## src/rtl/fetch_unit.sv

```systemverilog
// Instruction fetch and PC sequencing: a two-state req/valid loop that owns the
// PC, holds the fetched word for the controller and counts retired instructions.
module fetch_unit #(
  parameter int             N        = 32,
  parameter logic [N-1:0]   RESET_PC = '0
) (
  input  logic         clk,
  input  logic         reset,
  output logic         imem_req,
  output logic [N-1:0] imem_addr,
  input  logic [N-1:0] imem_rdata,
  input  logic         imem_ready,
  input  logic         stall,
  input  logic         pcsrc,
  input  logic         jump,
  output logic [N-1:0] instr,
  output logic [4:0]   op,
  output logic         instr_valid,
  output logic [N-1:0] pc,
  output logic [N-1:0] pc_plus4,
  output logic [N-1:0] retired_count
);

  localparam logic [0:0]   S_REQ      = 1'b0;
  localparam logic [0:0]   S_VALID    = 1'b1;
  localparam logic [N-1:0] RESET_PC_W = {RESET_PC[N-1:2], 2'b00};

  logic [0:0]   state_q, state_d;
  logic [N-1:0] pc_q, pc_d;
  logic [N-1:0] instr_q, instr_d;
  logic [N-1:0] retired_q, retired_d;
  logic [N-1:0] branch_target;
  logic [N-1:0] jump_target;
  logic [N-1:0] next_pc;

  assign pc_plus4      = pc_q + {{(N-3){1'b0}}, 3'b100};
  assign branch_target = pc_plus4 + {{(N-18){instr_q[15]}}, instr_q[15:0], 2'b00};
  assign jump_target   = {pc_plus4[N-1:29], instr_q[26:0], 2'b00};

  // jump has priority over a taken branch
  always_comb begin
    if (jump) begin
      next_pc = jump_target;
    end else if (pcsrc) begin
      next_pc = branch_target;
    end else begin
      next_pc = pc_plus4;
    end
  end

  always_comb begin
    state_d   = state_q;
    pc_d      = pc_q;
    instr_d   = instr_q;
    retired_d = retired_q;
    case (state_q)
      S_REQ: begin
        if (imem_ready) begin
          instr_d = imem_rdata;
          state_d = S_VALID;
        end else begin
          state_d = S_REQ;
        end
      end
      S_VALID: begin
        if (!stall) begin
          pc_d      = next_pc;
          retired_d = retired_q + {{(N-1){1'b0}}, 1'b1};
          state_d   = S_REQ;
        end else begin
          state_d = S_VALID;
        end
      end
      default: state_d = S_REQ;
    endcase
  end

  always_ff @(posedge clk) begin
    if (reset) begin
      state_q   <= S_REQ;
      pc_q      <= RESET_PC_W;
      instr_q   <= '0;
      retired_q <= '0;
    end else begin
      state_q   <= state_d;
      pc_q      <= pc_d;
      instr_q   <= instr_d;
      retired_q <= retired_d;
    end
  end

  // handshake flags are forced low during reset so no stale request escapes
  assign imem_req      = ~reset & (state_q == S_REQ);
  assign instr_valid   = ~reset & (state_q == S_VALID);
  assign imem_addr     = pc_q;
  assign pc            = pc_q;
  assign instr         = instr_q;
  assign op            = instr_q[31:27];
  assign retired_count = retired_q;

endmodule

```

## config.mk

```make
export PLATFORM = asap7
export DESIGN_NAME = fetch_unit
export DESIGN_NICKNAME = d
export VERILOG_FILES = /design/src/rtl/fetch_unit.sv
export SDC_FILE = /design/constraint.sdc
export NUM_CORES = 1
export LEC_CHECK = 0
export BUFFER_PORTS_ARGS = -buffer_cell BUFx2_ASAP7_75t_R
export CAP_MARGIN = 10
export CORE_UTILIZATION = 61
export CORNER = BC
export CTS_BUF_LIST = BUFx8_ASAP7_75t_R BUFx16f_ASAP7_75t_R
export CTS_CLUSTER_DIAMETER = 10
export DETAILED_ROUTE_END_ITERATION = 10
export PLACE_DENSITY = 0.9
export SKIP_LAST_GASP = 1
export SLEW_MARGIN = 10
export SYNTH_ARGS = -nofsm -noshare
export SYNTH_HDL_FRONTEND = slang
export SYNTH_SLANG_ARGS = --single-unit
```

## constraint.sdc

```tcl
# times in ps, capacitances in fF
create_clock -name clk -period 1000 [get_ports clk]
set_input_delay 150 -clock clk [delete_from_list [all_inputs] [get_ports clk]]
set_output_delay 150 -clock clk [all_outputs]
set_load 2 [all_outputs]
```

==> flow_summary.ini, run 1 <==
[outcome]
status = completed

[placement]
gp_congestion = 0.6026
hpwl_mm = 2.092
io_buffers = 198
placedInstanceArea_sq_um = 125.0
pre_cts_slack_ps = 453.5

[routing]
viasPerCell = 8.192
wl_per_cell_um = 2.380
wl_mm = 2.887
drtPass1Iterations = 4
vias = 9937
ant_nets = 0
route.detailed.drc = 0
drt_iter0_drc = 299

[grt]
grt_usage_pct = 13.69
grt_max_degree = 82
grt_pass1_vias = 8884
grt_pass1_wl_mm = 4.427
grt-ovfl-total = 0

[timing]
max_slew_margin_pct = 24.20
rsz0062_at_grt = no
layout_setup_ws_ps = 436.2
fin_skew_ps = 3.690
worst_slew_pin_slew_ps = 242.6
fmax_mhz = 1774
fin_crit_sh_pct = 56.38
finalSetupViolCount = 0
finalMaxSlewViolations = 0
fin_crit_ps = 563.8
finalHoldViolations = 0
fin_setup_tns_ps = 0
worst_hold_slack_ps = 48.16

[cts]
clockBufferDepth = 2
cts_setup_buffers = 0
clock_latency_ps = 45
root_buffer = BUFx8
cts_resized = 0
ctsHoldBuffers = 0
tritoncts = built
htreeDepth = 3
cts_sinks = 95
cts_buffers = 9
cts.clk_slew.worst_paths_ps = 17

[critical_path]
r2r_slack_ps = 518
cp_max_fo = 17
path_class = reg2out
crit_required_ps = 850
worstPathCellList = OR5x1 > OR4x1 > OR5x1 > OR4x1 > AO21x1 > INVx1 > BUFx2
cp-start-kind = flop
slowest_stage = OR4x1
cp-end-kind = output pin
cp_slowest_stage_delay_ps = 78
cp.arrival_ps = 414

[synthesis]
synth_commonest_cells = INVx1, BUFx2, DFFHQNx1
ys_seq_area_share_pct = 24.01
yosysMostFrequentCell = INVx1
netlist_instances = 1002
synth_seq_cells = 95
yosys_warnings = 1
yosys-top-cells-area = DFFHQNx1, BUFx2, XNOR2x2, OA211x2, NAND2x1
ys.flop_type = DFFHQNx1
ys_async_sr_fraction_pct = 0
avgSynthCellArea_sq_um = 0.1151
yosysTopAreaCellShare_pct = 24.01
synth.distinct_cells = 44
yosys.area.top_type = DFFHQNx1
synthesis.area_sq_um = 115.4

[min_path]
hold_path_class = reg2reg

[final_layout]
filler_cell_count = 984
drive_gt1_share_pct = 41.51
multi_input_area_sq_um = 73.91
fin_nets = 1148
fin_area_sq_um = 128.3
syn2layout_area_growth_pct = 11.20
num_antenna_cells = 0
final-seq-area_sq_um = 27.70

[floorplan]
rows = 50
dieHeight_um = 15.75
boundaryPins = 205
die_area_sq_um = 248.1
design.core.area_sq_um = 185.2
start_util_pct = 62.31
die_w_um = 15.75

[pwr]
cellPowerDensity_mw_per_mm2 = 3085
finalPower_uw = 395.7
power_leakage_nw = 83.43
ir_drop_v = 0.001239

[run]
maxCapViolCount = 0
-- metal layers --
metal  wire, um  vias to the layer above  global-route usage [%]
M1            -                     3687                       -
M2          962                     5228                   30.26
M3         1399                      870                   27.98
M4          395                      152                   4.151
M5          130                        0                   4.033
M6            0                        0                       0
M7            0                        -                       0
-- path summary, 6_finish.rpt --
path	from	end	cells past startpoint
min	retired_count[2]	retired_count[2]	2
min reg2reg	retired_count[2]	retired_count[2]	2
max	imem_addr[2]	pc_plus4[27]	7
max reg2reg	imem_addr[2]	imem_addr[28]	12
-- cell type report --
type / instances / area share (%)
clock inverters: 6 / 1.057
well taps: 100 / 2.273
multi-input cells: 667 / 57.61
flip-flops and latches: 95 / 21.59
repair buffers: 199 / 11.32
clock buffers: 10 / 1.477
tie cells: 6 / 0.2046
inverters: 130 / 4.466
-- cells by family (layout without fill, tap and decap cells) --
kind of cell	count (synthesis)	in the layout	synth area share, %
adder cells (fa/ha/maj)	6	6	0.8088
AND/OR/NAND/NOR	350	350	28.40
flip-flops	95	95	24.01
other	1	6	0.03791
XOR/XNOR	48	48	6.685
buffers and inverters	239	345	11.94
AO/OA/AOI/OAI	263	263	28.12
-- through the flow --
step                      util (%)  instances
after global routing         69.28       1213
after CTS                    69.28       1213
final                        69.28       1213
after floorplan                  -       1007
after global placement       67.53       1197
after detailed placement     67.53       1197
-- critical path, delay by kind of cell (launching register included) --
kind            cells  cell delay (ps)
compound gates      1               22
simple gates        4              225
flops               1               65
buf+inv             2               48
-- placed cells by master, fill, tap and decap left out, types with 8 or more instances in the layout --
cell type,count
BUFx2,198
INVx1,127
DFFHQNx1,95
NAND2x1,75
AO21x1,59
OA211x2,58
AND3x1,57
OR3x1,48
XNOR2x2,44
OA21x2,39
OR2x2,33
OR4x1,32
AND2x2,32
NOR2x1,23
AND4x1,16
OR5x1,15
OAI21x1,15
AOI21x1,15
OA31x2,13
AO221x1,11
NOR3x1,9
AOI211x1,9
BUFx8,9
AO32x1,8
-- where the power goes --
part	switching (mW)	internal (mW)
sequential	0.0121	0.151
clock	0.0645	0.0563
combinational	0.0574	0.0540
-- registers in the layout (all words and copies together) (netlist names) --
register       flops
state_q            1
instr             32
imem_addr         30
retired_count     32
(Power assumes the default switching activity.)
==> run 2, diff against run 1 <==
--- a/config.mk
+++ b/config.mk
@@ -7,12 +7,12 @@
 export LEC_CHECK = 0
 export BUFFER_PORTS_ARGS = -buffer_cell BUFx2_ASAP7_75t_R
 export CAP_MARGIN = 10
-export CORE_UTILIZATION = 61
+export CORE_UTILIZATION = 56
 export CORNER = BC
 export CTS_BUF_LIST = BUFx8_ASAP7_75t_R BUFx16f_ASAP7_75t_R
 export CTS_CLUSTER_DIAMETER = 10
 export DETAILED_ROUTE_END_ITERATION = 10
-export PLACE_DENSITY = 0.9
+export PLACE_DENSITY = 0.84
 export SKIP_LAST_GASP = 1
 export SLEW_MARGIN = 10
 export SYNTH_ARGS = -nofsm -noshare
==> constraint.sdc (replaced) <==
# times in ps, capacitances in fF
create_clock -name clk -period 560 [get_ports clk]
set_input_delay 84 -clock clk [delete_from_list [all_inputs] [get_ports clk]]
set_output_delay 84 -clock clk [all_outputs]
set_load 2 [all_outputs]
==> run 2 against run 1 <==
Power is 77% higher. Sequential power up 77%. Sequential share of layout area barely moved. Critical path type unchanged. Clock power up 74%. Worst hold slack better by 0.24 ps. Highest routed layer unchanged. Sequential cell count stayed put. Die area increased by 7.8%. Count of clock-buffer cells in the layout fell by 1. Core utilization is 5.4 points lower.
==> flow_summary.ini, run 2 (synthesis results as in run 1) <==
[timing]
fmax_mhz = 2012
finalSetupViolCount = 0
rsz0062_at_grt = no
worst_slew_pin_slew_ps = 256.6
fin_crit_sh_pct = 88.76
fin_setup_tns_ps = 0
fin_crit_ps = 497.1
finalMaxSlewViolations = 0
fin_skew_ps = 3.821
finalHoldViolations = 0
max_slew_margin_pct = 19.82

[cts]
cts_buffers = 9
clockBufferDepth = 2
cts_resized = 0
cts_setup_buffers = 0
tritoncts = built
htreeDepth = 3
ctsHoldBuffers = 0
root_buffer = BUFx8
cts_sinks = 95
cts.clk_slew.worst_paths_ps = 18
clock_latency_ps = 45

[critical_path]
crit_start = imem_addr[2]
worstPathCellList = OR5x1 > OR4x1 > OR5x1 > OR4x1 > AO21x1 > INVx1 > BUFx2
cp_max_fo = 17
cp.arrival_ps = 413
cp-start-kind = flop
cp_slowest_stage_delay_ps = 74
cp-end-kind = output pin
path_class = reg2out
r2r_start = imem_addr[2]
crit_required_ps = 476
r2r_slack_ps = 87
slowest_stage = OR4x1

[pwr]
ir_drop_v = 0.001855
finalPower_uw = 700.0
cellPowerDensity_mw_per_mm2 = 5450
power_leakage_nw = 83.47

[min_path]
worstHoldStart = retired_count[6]
hold_path_class = reg2reg

[grt]
grt_pass1_wl_mm = 4.332
grt_usage_pct = 12.39
grt_pass1_vias = 8817
grt_max_degree = 65
grt-ovfl-total = 0

[run]
maxCapViolCount = 0

[routing]
top_layer_used = M5
drt-m2-wl_um = 969
routed-wl-m3_mm = 1.343
drt_iter0_drc = 269
wl_mm = 2.809
drtPass1Iterations = 4
vias = 9839
wl_per_cell_um = 2.304
viasPerCell = 8.071
route.detailed.drc = 0
ant_nets = 0
wl_m4_um = 370

[final_layout]
multi_input_area_sq_um = 73.91
syn2layout_area_growth_pct = 11.34
fin_nets = 1150
drive_gt1_share_pct = 41.61
filler_cell_count = 1105
layout_common_cells = BUFx2, INVx1, DFFHQNx1, NAND2x1, AO21x1
final-seq-area_sq_um = 27.70
num_antenna_cells = 0
final_common_cell = BUFx2
fin_area_sq_um = 128.5

[placement]
placedInstanceArea_sq_um = 125.3
gp_congestion = 0.6046
io_buffers = 198
hpwl_mm = 2.099

[floorplan]
die_area_sq_um = 267.4
rows = 52
die_w_um = 16.35
boundaryPins = 205
dieHeight_um = 16.35
start_util_pct = 57.42
design.core.area_sq_um = 200.9

[outcome]
status = completed
-- run 2: cell type report --
type | count | area share, %
clock inverters | 7 | 1.203
flip-flops and latches | 95 | 21.57
inverters | 130 | 4.461
multi-input cells | 667 | 57.54
well taps | 104 | 2.361
tie cells | 6 | 0.2043
clock buffers | 9 | 1.226
repair buffers | 201 | 11.44
-- run 2: critical path: cells and delay by family, from the launching register on --
kind | cells | cell delay (ps)
AO/OA/AOI/OAI | 1 | 21
AND/OR/NAND/NOR | 4 | 220
flip-flops | 1 | 66
buffers and inverters | 2 | 48
-- run 2: worst paths after layout --
check             cells past startpoint               end
hold / removal                        2  retired_count[6]
hold reg to reg                       2  retired_count[6]
setup reg to reg                     12     imem_addr[28]
setup / recovery                      7      pc_plus4[27]
-- run 2: power by group --
part,switching [mW],internal (mW),leakage (nW),total (mW)
sequential,0.0210,0.270,15.5,0.291
clock,0.122,0.0886,2.25,0.210
combinational,0.102,0.0963,65.7,0.198
total,0.245,0.455,83.5,0.700
-- run 2: routing by layer --
metal / vias up / global-route usage [%]
M4: 152 / 3.764
M3: 767 / 24.95
M6: 0 / 0
M1: 3692 / -
M2: 5228 / 28.04
M7: - / 0
M5: 0 / 3.646
-- run 2: stage by stage --
stage	instances	util [%]	hold WS [ps]	setup WS [ps]
detailed placement	1203	62.38	47.60	83.60
floorplan	1007	-	46.01	114.2
CTS	1219	63.93	48.15	69.94
finish	1219	63.93	48.40	62.94
global placement	1203	62.38	47.60	87.57
global route	1219	63.93	49.62	53.99
==> run 3, diff against run 2 <==
--- a/config.mk
+++ b/config.mk
@@ -5,7 +5,7 @@
 export SDC_FILE = /design/constraint.sdc
 export NUM_CORES = 1
 export LEC_CHECK = 0
-export BUFFER_PORTS_ARGS = -buffer_cell BUFx2_ASAP7_75t_R
+export BUFFER_PORTS_ARGS = -buffer_cell BUFx3_ASAP7_75t_R
 export CAP_MARGIN = 10
 export CORE_UTILIZATION = 56
 export CORNER = BC
@@ -13,6 +13,7 @@
 export CTS_CLUSTER_DIAMETER = 10
 export DETAILED_ROUTE_END_ITERATION = 10
 export PLACE_DENSITY = 0.84
+export SKIP_CTS_REPAIR_TIMING = 1
 export SKIP_LAST_GASP = 1
 export SLEW_MARGIN = 10
 export SYNTH_ARGS = -nofsm -noshare
==> run 3 against run 2 <==
Worst hold slack got worse by 0.12 ps. Register-to-register slack worse by 4 ps. Cell area increased by 2.3%. Sequential share of layout area decreased by 0.48 points. Worst setup slack better by 0.41 ps. Combinational power up 6%. Critical path depth stayed put. Highest routed layer unchanged.
==> flow_summary.ini, run 3 (synthesis results as in run 1) <==
[final_layout]
finish.utilization_pct = 65.38
final_common_cell = BUFx3
syn2layout_area_growth_pct = 13.86
layout_common_cells = BUFx3, INVx1, DFFHQNx1, NAND2x1, AO21x1
fin_nets = 1150
drive_gt1_share_pct = 41.61
num_antenna_cells = 0
finalNonFillerCells = 1219

[cts]
cts.clk_slew.worst_paths_ps = 18
tritoncts = built
clockBufferDepth = 2
htreeDepth = 3
clock_latency_ps = 45
root_buffer = BUFx8
cts_sinks = 95
cts_buffers = 9

[critical_path]
rr_endpoint = imem_addr[28]
r2r_start = imem_addr[2]
cp.arrival_ps = 413
cp-start-kind = flop
rr_worst_depth = 12
worstPathCellList = OR5x1 > OR4x1 > OR5x1 > OR4x1 > AO21x1 > INVx1 > BUFx3
slowest_stage = OR4x1
cp_slowest_stage_delay_ps = 74
endpoint = pc_plus4[27]
r2r_slack_ps = 82
cp-end-kind = output pin
crit_start = imem_addr[2]
cp_max_fo = 17
crit_required_ps = 476
path_class = reg2out

[timing]
max_slew_margin_pct = 22.59
fin_crit_sh_pct = 88.69
rsz0062_at_grt = no
worst_slew_pin_slew_ps = 247.7
finalMaxSlewViolations = 0
fin_skew_ps = 3.743
fin_setup_tns_ps = 0
finalHoldViolations = 0
fmax_mhz = 2013
fin_crit_ps = 496.7
finalSetupViolCount = 0

[routing]
wl_mm = 2.824
drt_iter0_drc = 329
vias = 9753
wl_per_cell_um = 2.317
viasPerCell = 8.001
drtPass1Iterations = 4
ant_nets = 0
route.detailed.drc = 0

[placement]
io_buffers = 198
place_inst = 1203
gp_congestion = 0.6073
hpwl_mm = 2.097

[floorplan]
boundaryPins = 205
die_w_um = 16.35
start_util_pct = 57.42
dieHeight_um = 16.35
die_area_sq_um = 267.4
design.core.area_sq_um = 200.9
rows = 52

[grt]
gr-max-usage-layer = M2
m4_usage_pct = 3.484
grt_pass1_vias = 8663
grt_usage_pct = 12.51
grtUsagem3_pct = 25.19
grt-ovfl-total = 0
grt_max_degree = 65
grtUsagem2_pct = 28.80
grt_pass1_wl_mm = 4.346

[pwr]
cellPowerDensity_mw_per_mm2 = 5390
power_leakage_nw = 89.01
ir_drop_v = 0.002201

[min_path]
worstHoldStart = retired_count[30]
hold_path_class = reg2reg

[outcome]
status = completed

[run]
maxCapViolCount = 0
==> run 3: changes by cell type in the layout (fill, tap and decap cells not counted) <==
cell          before  now
CKINVDCx8          0    1
BUFx2            198    0
BUFx3              3  201
CKINVDCx9p33       0    1
CKINVDCx10         2    0
==> run 3: report_power, final <==
part           switching, mW  internal [mW]
sequential            0.0210          0.270
clock                  0.120         0.0878
combinational          0.103          0.106
==> run 3: how the worst min path moves through the flow <==
stage / to / slack [ps] / depth (start not counted)
floorplan: retired_count[6] / 46 / 2
detailed placement: retired_count[6] / 48 / 2
finish: retired_count[30] / 48 / 2
global route: retired_count[12] / 50 / 2
CTS: retired_count[30] / 48 / 2
global placement: retired_count[14] / 48 / 2
==> run 3: cell type report <==
type	count	area (sq um)
multi-input combinational	667	73.91
fill	1097	69.55
sequential	95	27.70
timing repair buffer	201	17.58
inverter	130	5.730
tap	104	3.033
clock buffer	9	1.575
clock inverter	7	1.575
tie	6	0.2624
==> run 3: worst max-delay path, delay by kind of cell, from the launching register on <==
family                 cells  cell delay (ps)
and+or+nand+nor            4              221
DFF                        1               66
buffers and inverters      2               47
AOI/OAI and AO/OA          1               22
==> run 3: routing by layer <==
metal | wire length (um) | vias to the layer above
M3 | 1350 | 797
M7 | 0 | -
M4 | 361 | 151
M2 | 994 | 5113
M1 | - | 3692
M6 | 0 | 0
M5 | 118 | 0
==> run 3: per-stage QoR <==
stage	hold WS [ps]	total power, mW	instance area (sq um)	setup WS, ps
2_1_floorplan	46.01	0.4624	115.6	114.2
3_3_place_gp	47.75	0.5066	128.2	90.23
3_5_place_dp	47.88	0.5077	128.2	85.48
4_1_cts	48.27	0.7078	131.4	69.94
5_1_grt	49.91	0.7258	131.4	54.01
6_report	48.28	0.7081	131.4	63.35
